File: config.mk
export PLATFORM = asap7
export DESIGN_NAME = reg_bank_arbiter
export DESIGN_NICKNAME = d
export VERILOG_FILES = /design/src/rtl/reg_bank_arbiter_pkg.sv /design/src/rtl/reg_bank_arbiter_rr_arb2.sv /design/src/rtl/reg_bank_arbiter.sv
export SDC_FILE = /design/constraint.sdc
export NUM_CORES = 1
export LEC_CHECK = 0
export CAP_MARGIN = 15
export CORE_AREA = 1 1 11.3 11.5
export CORNER = TC
export DETAILED_ROUTE_END_ITERATION = 6
export DIE_AREA = 0 0 12.3 12.5
export DONT_BUFFER_PORTS = 1
export PLACE_DENSITY_LB_ADDON = 0.15
export SYNTH_ARGS = -nofsm -noshare
export SYNTH_HDL_FRONTEND = slang
export SYNTH_SLANG_ARGS = --single-unit
File: constraint.sdc
# times in ps, capacitances in fF
create_clock -name clock -period 210 [get_ports clock]
set_input_delay 21 -clock clock [delete_from_list [all_inputs] [get_ports clock]]
set_output_delay 21 -clock clock [all_outputs]
set_load 1 [all_outputs]
File: src/rtl/reg_bank_arbiter_pkg.sv
// Shared encodings for the config/status register bank arbiter.
package reg_bank_arbiter_pkg;

    localparam logic [1:0] ST_IDLE   = 2'd0;
    localparam logic [1:0] ST_ACCESS = 2'd1;
    localparam logic [1:0] ST_DONE   = 2'd2;

    localparam logic REQ_HOST = 1'b0;
    localparam logic REQ_CORE = 1'b1;

endpackage

File: src/rtl/reg_bank_arbiter_rr_arb2.sv
// Combinational two-way round-robin pick; the priority flop lives in the parent.
module rr_arb2
    import reg_bank_arbiter_pkg::*;
(
    input  logic [1:0] req,
    input  logic       prio,
    output logic       grant_id,
    output logic       grant_valid
);

    always_comb begin
        grant_valid = |req;
        grant_id    = REQ_HOST;
        unique case (req)
            2'b01:   grant_id = REQ_HOST;
            2'b10:   grant_id = REQ_CORE;
            2'b11:   grant_id = prio;
            default: grant_id = REQ_HOST;
        endcase
    end

endmodule

File: src/rtl/reg_bank_arbiter.sv
// Arbitrates host and I2C-core access to a shared bank of configuration registers.
module reg_bank_arbiter
    import reg_bank_arbiter_pkg::*;
#(
    parameter int unsigned REGISTER_SIZE = 8,
    parameter int unsigned NUM_REGS      = 4,
    localparam int unsigned ADDR_W       = $clog2(NUM_REGS)
) (
    input  logic                              clock,
    input  logic                              reset_n,
    input  logic                              h_req,
    input  logic                              h_we,
    input  logic [ADDR_W-1:0]                 h_addr,
    input  logic [REGISTER_SIZE-1:0]          h_wdata,
    output logic                              h_ack,
    output logic [REGISTER_SIZE-1:0]          h_rdata,
    input  logic                              c_req,
    input  logic                              c_we,
    input  logic [ADDR_W-1:0]                 c_addr,
    input  logic [REGISTER_SIZE-1:0]          c_wdata,
    output logic                              c_ack,
    output logic [REGISTER_SIZE-1:0]          c_rdata,
    output logic [NUM_REGS-1:0]               reg_load,
    output logic [REGISTER_SIZE-1:0]          reg_ins,
    input  logic [NUM_REGS*REGISTER_SIZE-1:0] reg_out
);

    logic [1:0]               state_q;
    logic                     prio_q;
    logic                     id_q;
    logic                     we_q;
    logic [ADDR_W-1:0]        addr_q;
    logic [REGISTER_SIZE-1:0] wdata_q;
    logic                     grant_id;
    logic                     grant_valid;
    logic [REGISTER_SIZE-1:0] rd_word;

    rr_arb2 u_arb (
        .req         ({c_req, h_req}),
        .prio        (prio_q),
        .grant_id    (grant_id),
        .grant_valid (grant_valid)
    );

    // Out-of-range addresses match no index, so they read as zero and never strobe.
    always_comb begin
        rd_word = '0;
        for (int unsigned i = 0; i < NUM_REGS; i++) begin
            if (addr_q == ADDR_W'(i)) begin
                rd_word = reg_out[i*REGISTER_SIZE +: REGISTER_SIZE];
            end
        end
    end

    // Strobes come only from registered state so a reset drops them without a clock edge.
    always_comb begin
        reg_load = '0;
        for (int unsigned i = 0; i < NUM_REGS; i++) begin
            reg_load[i] = (state_q == ST_ACCESS) && we_q && (addr_q == ADDR_W'(i));
        end
        reg_ins = (state_q == ST_ACCESS) ? wdata_q : '0;
    end

    always_ff @(posedge clock or negedge reset_n) begin
        if (!reset_n) begin
            state_q <= ST_IDLE;
            prio_q  <= REQ_HOST;
            id_q    <= REQ_HOST;
            we_q    <= 1'b0;
            addr_q  <= '0;
            wdata_q <= '0;
            h_ack   <= 1'b0;
            c_ack   <= 1'b0;
            h_rdata <= '0;
            c_rdata <= '0;
        end else begin
            h_ack <= 1'b0;
            c_ack <= 1'b0;
            case (state_q)
                ST_IDLE: begin
                    if (grant_valid) begin
                        state_q <= ST_ACCESS;
                        id_q    <= grant_id;
                        prio_q  <= ~grant_id;
                        we_q    <= (grant_id == REQ_CORE) ? c_we    : h_we;
                        addr_q  <= (grant_id == REQ_CORE) ? c_addr  : h_addr;
                        wdata_q <= (grant_id == REQ_CORE) ? c_wdata : h_wdata;
                    end
                end
                ST_ACCESS: begin
                    state_q <= ST_DONE;
                    h_ack   <= (id_q == REQ_HOST);
                    c_ack   <= (id_q == REQ_CORE);
                    if (!we_q) begin
                        if (id_q == REQ_HOST) begin
                            h_rdata <= rd_word;
                        end else begin
                            c_rdata <= rd_word;
                        end
                    end
                end
                default: state_q <= ST_IDLE;
            endcase
        end
    end

endmodule
==> results of run 1 <==
timing repair:
action                                  CTS  global route
hold buffers                             33            12
endpoints found under the setup margin   30            39
gates resized for setup                   6             5
pin swaps                                 3             0
setup buffers                             5             0
endpoints found under the hold margin    46             6
gates cloned                              2             0
state kept, by name, summed over array words and instances (netlist names):
signal / flops
state_q: 2
prio_q: 1
c_ack: 1
addr_q: 2
wdata_q: 8
h_rdata: 8
id_q: 1
c_rdata: 8
h_ack: 1
we_q: 1
cell families after synthesis:
kind of cell / Yosys count / synth area share
simple gates: 93 / 0.2651
flops: 33 / 0.4026
compound gates: 49 / 0.2107
other cells: 1 / 0.001408
buf+inv: 58 / 0.1201
per-layer routing:
layer	vias up	GRT usage	routed length [um]
M4	68	0.02225	50
M7	-	0	0
M2	1205	0.1152	272
M1	884	-	-
M5	0	0.03082	67
M3	121	0.1121	332
M6	0	0	0
worst reg2reg max path, stage by stage, from the launching register on:
cell and delay [ps]:
DFFASRHQNx1_ASAP7_75t_R 66, BUFx3_ASAP7_75t_R 25, AND2x4_ASAP7_75t_R 21, OAI21x1_ASAP7_75t_R 23
BUFx6f_ASAP7_75t_R 31, NAND2x1_ASAP7_75t_R 13, OA31x2_ASAP7_75t_R 29
stage by stage:
step | instance area, um2 | power (mW)
finish | 39.77 | 1.206
global route | 39.77 | 1.262
floorplan | 32.54 | 0.9563
detailed placement | 34.63 | 1.031
CTS | 38.65 | 1.201
global placement | 34.63 | 1.029
cell usage after synthesis:
cell	n
OR4x1_ASAP7_75t_R	3
BUFx3_ASAP7_75t_R	1
INVx2_ASAP7_75t_R	1
BUFx6f_ASAP7_75t_R	4
BUFx2_ASAP7_75t_R	5
AOI21x1_ASAP7_75t_R	2
OA211x2_ASAP7_75t_R	16
AND2x2_ASAP7_75t_R	22
NOR2x1_ASAP7_75t_R	16
OAI21x1_ASAP7_75t_R	1
DFFASRHQNx1_ASAP7_75t_R	33
AO21x1_ASAP7_75t_R	2
OA21x2_ASAP7_75t_R	16
OA31x2_ASAP7_75t_R	11
AND2x4_ASAP7_75t_R	1
NAND2x1_ASAP7_75t_R	44
TIEHIx1_ASAP7_75t_R	1
INVx1_ASAP7_75t_R	43
AND3x1_ASAP7_75t_R	7
AO32x1_ASAP7_75t_R	1
BUFx12f_ASAP7_75t_R	2
BUFx4f_ASAP7_75t_R	2
layout make-up:
cell class | instances | area (um2) | share of cell area
repair buffers | 67 | 5.540 | 0.1393
well taps | 76 | 2.216 | 0.05572
inverters | 44 | 1.997 | 0.05022
flip-flops and latches | 33 | 12.51 | 0.3145
tie cells | 33 | 1.443 | 0.03629
clock buffers | 6 | 0.5395 | 0.01356
multi-input cells | 142 | 15.37 | 0.3864
clock inverters | 2 | 0.1604 | 0.004032
power breakdown:
group          leakage [nW]  internal [mW]  total, mW  switching (mW)
combinational          19.5          0.358      0.687           0.329
sequential             6.01          0.328      0.406          0.0778
clock                 0.759         0.0444      0.113          0.0682
worst max-delay path by stage:
stage / slack, ps / start / cells after the start / endpoint
floorplan: -4 / state_q[1]$_DFFE_PN0P_ / 7 / h_rdata[5]$_DFFE_PN0P_
detailed placement: 4 / prio_q$_DFFE_PN0P_ / 3 / addr_q[0]$_DFFE_PN0P_
finish: -43 / state_q[0]$_DFFE_PN0P_ / 5 / reg_load[3]
global route: -55 / state_q[0]$_DFFE_PN0P_ / 5 / reg_load[3]
CTS: -47 / state_q[0]$_DFFE_PN0P_ / 5 / reg_load[3]
global placement: 4 / prio_q$_DFFE_PN0P_ / 3 / addr_q[0]$_DFFE_PN0P_
==> impl_metrics.json, run 1 <==
{
  "finalCriticalPeriod_ps": 253.5,
  "synthesis.area_um2": 31.07,
  "syn_area_per_cell_um2": 0.1328,
  "clk_transition_reported_paths_ps": 38,
  "crit_path_max_incr_delay_ps": 78,
  "core-area_um2": 105.3,
  "r2r_end": "wdata_q[0]$_DFFE_PN0P_",
  "power_density_mw_per_mm2": 30320,
  "stdcell_count": 403,
  "fmax_ghz": 3.945,
  "n_antenna_cell": 0,
  "route.detailed.drc": 0,
  "clk_latency_worst_skew_pair_ps": 54,
  "worst-path-max-fanout": 4,
  "hold_path_startpoint": "h_req",
  "dp.final_hpwl_um": 521.5,
  "most_frequent_standard_cell_in_the_layout_excluding_fill_and_tap_cells": "BUFx2_ASAP7_75t_R",
  "cp_data_arrival_time_ps": 233,
  "fp.dieArea_um2": 153.8,
  "numCtsBuffers": 5,
  "vias_per_cell": 5.653,
  "setup.reg_to_reg.worst_slack_ps": -16,
  "io_pins": 88,
  "rows": 38,
  "critical_path.n_buffers_inverters": 3,
  "syn-instance-count": 234,
  "final_cell_mix": "51 x BUFx2_ASAP7_75t_R, 42 x INVx1_ASAP7_75t_R, 38 x NAND2x1_ASAP7_75t_R, 33 x DFFASRHQNx1_ASAP7_75t_R, 33 x TIEHIx1_ASAP7_75t_R",
  "crit_type": "register to primary output",
  "critical-path-slowest-cell": "DFFASRHQNx1_ASAP7_75t_R",
  "die_h_um": 12.50,
  "ant_nets": 0,
  "grt_pass1_wl_um": 1093,
  "post_synth_num_cell_types": 22,
  "final_critical_path_setup_slack_ps": -43.50,
  "critical_path.cell_chain": "BUFx3 > INVx4 > NAND2x2 > OR4x1 > INVx1",
  "tritoncts_clock_tree": "built",
  "wl_per_cell_um": 1.792,
  "cp_top_family": "flip-flops",
  "synth_warnings": 1,
  "die-width_um": 12.30,
  "period_share": 1.207,
  "placement.setup.worst_slack_ps": 4.130,
  "firstDrtPassIters": 4,
  "critPathRequiredTime_ps": 189,
  "num_vias": 2278,
  "timing_hold_violations_final": 0,
  "max-slew-margin-rel": 0.5329,
  "grt_start_max_net_pins": 34,
  "cts_root_buf": "BUFx2_ASAP7_75t_R",
  "timing.hold.worst.class": "input pin to register",
  "synth_top_area_share": 0.4026,
  "power.leakage_nw": 26.24,
  "max-clock-path-buffers": 2,
  "drive_above_1_share": 0.4618,
  "critical_path.endpoint_type": "primary output",
  "hold_slack_ps": 3.088,
  "cap_viol_max_count": 0,
  "finalSetupTns_ps": -722.7,
  "start_util": 0.2952,
  "cts_sinks": 33,
  "synth_area_leaders": "DFFASRHQNx1_ASAP7_75t_R 40%, NAND2x1_ASAP7_75t_R 12%, OA31x2_ASAP7_75t_R 7.7%",
  "areaGrowthSynthToFinish_pct": 28.01,
  "hold_path_end": "prio_q$_DFFE_PN0P_",
  "nFillCells": 540,
  "worst_r2r_path_depth": 6,
  "finClkSkew_ps": 6.697,
  "finalCoreUtilization": 0.3778,
  "synth_area_leader_cell": "DFFASRHQNx1_ASAP7_75t_R",
  "tightest_slew_ps": 149.5,
  "worst_r2r_startpoint": "state_q[1]$_DFFE_PN0P_",
  "timing.critical_path.from_type": "register",
  "min_path_cells": 3,
  "status": "complete, but fails checks",
  "timing.final.max_slew_violations": 0,
  "violations": "setup timing",
  "placed_insts": 343,
  "synth-seq-cells": 33,
  "drt-initial-drc-count": 38,
  "unrepaired_setup_endpoints_after_global_routing": "true",
  "global_route.overflow_total": 0,
  "grt_util_all_layers": 0.05704,
  "num-nets-final": 384,
  "buffer_ports.inserted": 0,
  "routability_cong": 0.5228,
  "routed_wl_um": 722,
  "ir_worst_vdd_v": 0.005991,
  "number_of_h_tree_branching_levels": 2,
  "final-setup-viol-count": 39,
  "yosysSeqAreaShare": 0.4026,
  "vias_in_the_first_global_route": 2398
}
No activity file was read; power rests on OpenSTA's default activity.
==> run 2: changes to the inputs <==
--- a/config.mk
+++ b/config.mk
@@ -11,6 +11,7 @@
 export DETAILED_ROUTE_END_ITERATION = 6
 export DIE_AREA = 0 0 12.3 12.5
 export DONT_BUFFER_PORTS = 1
+export HOLD_SLACK_MARGIN = 15.0
 export PLACE_DENSITY_LB_ADDON = 0.15
 export SYNTH_ARGS = -nofsm -noshare
 export SYNTH_HDL_FRONTEND = slang
==> run 2 against run 1 <==
  * The run still ends with setup timing unresolved
  * Sequential share of layout area is 2.4 points lower
  * Final cell count grew 11%
  * Sequential cell count did not move
  * Via count grew 8.2%
  * Routed wire length rose by 4.0%
  * Maximum frequency rose by 0.24%
  * Worst setup slack better by 0.60 ps
  * Hold slack improved by 13 ps
  * Clock-buffer cell count unchanged
  * Non-clock buffer count grew 45
  * Largest cell class unchanged
  * Die area did not move
  * Critical path depth unchanged
==> impl_metrics.json, run 2 (synthesized netlist as in run 1, its figures left out) <==
{
  "status": "complete, but fails checks",
  "violations": "setup timing",
  "cp_data_arrival_time_ps": 232,
  "buffer_ports.inserted": 0,
  "detail_route.wirelength.m2_um": 274,
  "final-setup-viol-count": 39,
  "num_vias": 2465,
  "routed_wl_um": 751,
  "max-clock-path-buffers": 2,
  "vias_per_cell": 5.502,
  "critPathRequiredTime_ps": 189,
  "period_share": 1.204,
  "critical_path_destination": "reg_load[3]",
  "critical_path.endpoint_type": "primary output",
  "start_util": 0.2952,
  "n_antenna_cell": 0,
  "clk_latency_worst_skew_pair_ps": 54,
  "firstDrtPassIters": 3,
  "cts_root_buf": "BUFx2_ASAP7_75t_R",
  "final_cell_mix": "95 x BUFx2_ASAP7_75t_R, 42 x INVx1_ASAP7_75t_R, 37 x NAND2x1_ASAP7_75t_R, 33 x DFFASRHQNx1_ASAP7_75t_R, 33 x TIEHIx1_ASAP7_75t_R",
  "fmax_ghz": 3.954,
  "finClkSkew_ps": 6.372,
  "unrepaired_setup_endpoints_after_global_routing": "true",
  "crit_type": "register to primary output",
  "routability_cong": 0.5228,
  "placed_insts": 343,
  "drive_above_1_share": 0.5296,
  "wl_m3_um": 367,
  "power_density_mw_per_mm2": 28570,
  "fp.dieArea_um2": 153.8,
  "r2r_end": "wdata_q[0]$_DFFE_PN0P_",
  "grt_start_max_net_pins": 34,
  "timing.final.max_slew_violations": 0,
  "clk_transition_reported_paths_ps": 37,
  "m4_length_um": 47,
  "worst_r2r_path_depth": 6,
  "io_pins": 88,
  "numCtsBuffers": 5,
  "grt_pass1_wl_um": 1169,
  "timing.critical_path.from_type": "register",
  "cap_viol_max_count": 0,
  "setup.reg_to_reg.worst_slack_ps": -18,
  "reg_top3": "c_rdata x8, h_rdata x8, wdata_q x8",
  "min_path_cells": 3,
  "die-width_um": 12.30,
  "number_of_h_tree_branching_levels": 2,
  "stdcell_count": 448,
  "worst-path-max-fanout": 4,
  "global_route.overflow_total": 0,
  "dp.final_hpwl_um": 521.5,
  "vias_in_the_first_global_route": 2623,
  "num-nets-final": 429,
  "tightest_slew_ps": 147.4,
  "core-area_um2": 105.3,
  "cts_sinks": 33,
  "routed.top_layer": "M5",
  "areaGrowthSynthToFinish_pct": 38.81,
  "placement.setup.worst_slack_ps": 4.130,
  "power.leakage_nw": 29.45,
  "ir_worst_vdd_v": 0.006137,
  "start_point_of_the_critical_path": "state_q[0]$_DFFE_PN0P_",
  "grt_util_all_layers": 0.06046,
  "most_frequent_standard_cell_in_the_layout_excluding_fill_and_tap_cells": "BUFx2_ASAP7_75t_R",
  "timing.hold.worst.class": "input pin to register",
  "route.detailed.drc": 0,
  "wl_per_cell_um": 1.676,
  "final_critical_path_setup_slack_ps": -42.90,
  "worst_r2r_startpoint": "state_q[1]$_DFFE_PN0P_",
  "tritoncts_clock_tree": "built",
  "ant_nets": 0,
  "die_h_um": 12.50,
  "drt-initial-drc-count": 40,
  "rows": 38,
  "timing_hold_violations_final": 0,
  "max-slew-margin-rel": 0.5394,
  "finalCriticalPeriod_ps": 252.9
}
[run 2: cell count changes in the layout (fill, tap and decap cells not counted), sizes merged]
cell  previous run  this run
BUF             73       118
[run 2: final cells by class]
cell class                 instances  area, um2
fill                             559      62.14
multi-input combinational        142      15.43
sequential                        33      12.51
timing repair buffer             112      8.835
tap                               76      2.216
inverter                          44      1.997
tie                               33      1.443
clock buffer                       6     0.5395
clock inverter                     2     0.1604
[run 2: metal layers]
metal  track usage  vias up
M1               -      974
M2          0.1217     1305
M3          0.1254      119
M4         0.01937       67
M5         0.02889        0
M6               0        0
M7               0        -
[run 2: where the power goes]
group,switching (mW),internal [mW],total (mW)
logic,0.338,0.375,0.713
clock network,0.0674,0.0444,0.112
registers,0.0784,0.328,0.407
[run 2: metrics by stage]
step	power [mW]	util	TNS [ps]	instance area, um2	hold slack [ps]
global route	1.289	0.4097	-1004	43.13	15.01
global placement	1.029	0.3289	0	34.63	0.6947
detailed placement	1.031	0.3289	0	34.63	0.7370
CTS	1.224	0.4032	-719.3	42.44	15.21
floorplan	0.9563	-	-41.27	32.54	-0.1627
finish	1.232	0.4097	-733.6	43.13	16.03
[run 2: worst min-delay path by stage]
stage / start / to
finish: c_req / id_q$_DFFE_PN0P_
global route: h_wdata[4] / wdata_q[4]$_DFFE_PN0P_
CTS: c_req / id_q$_DFFE_PN0P_
detailed placement: reset_n / wdata_q[4]$_DFFE_PN0P_
global placement: reset_n / wdata_q[4]$_DFFE_PN0P_
floorplan: reset_n / addr_q[0]$_DFFE_PN0P_
[run 2: critical path, cell delays in order (launching register included)]
cell,delay [ps]
DFFASRHQNx1_ASAP7_75t_R,78
BUFx3_ASAP7_75t_R,30
INVx4_ASAP7_75t_R,10
NAND2x2_ASAP7_75t_R,9
OR4x1_ASAP7_75t_R,37
INVx1_ASAP7_75t_R,14
[run 2: what timing repair did]
action,4_1_cts,5_1_grt
pin swaps,3,1
cloned,2,0
hold buffers,85,5
resized for setup,6,7
endpoints found under the setup margin,30,40
endpoints found under the hold margin,63,3
setup buffers,5,0
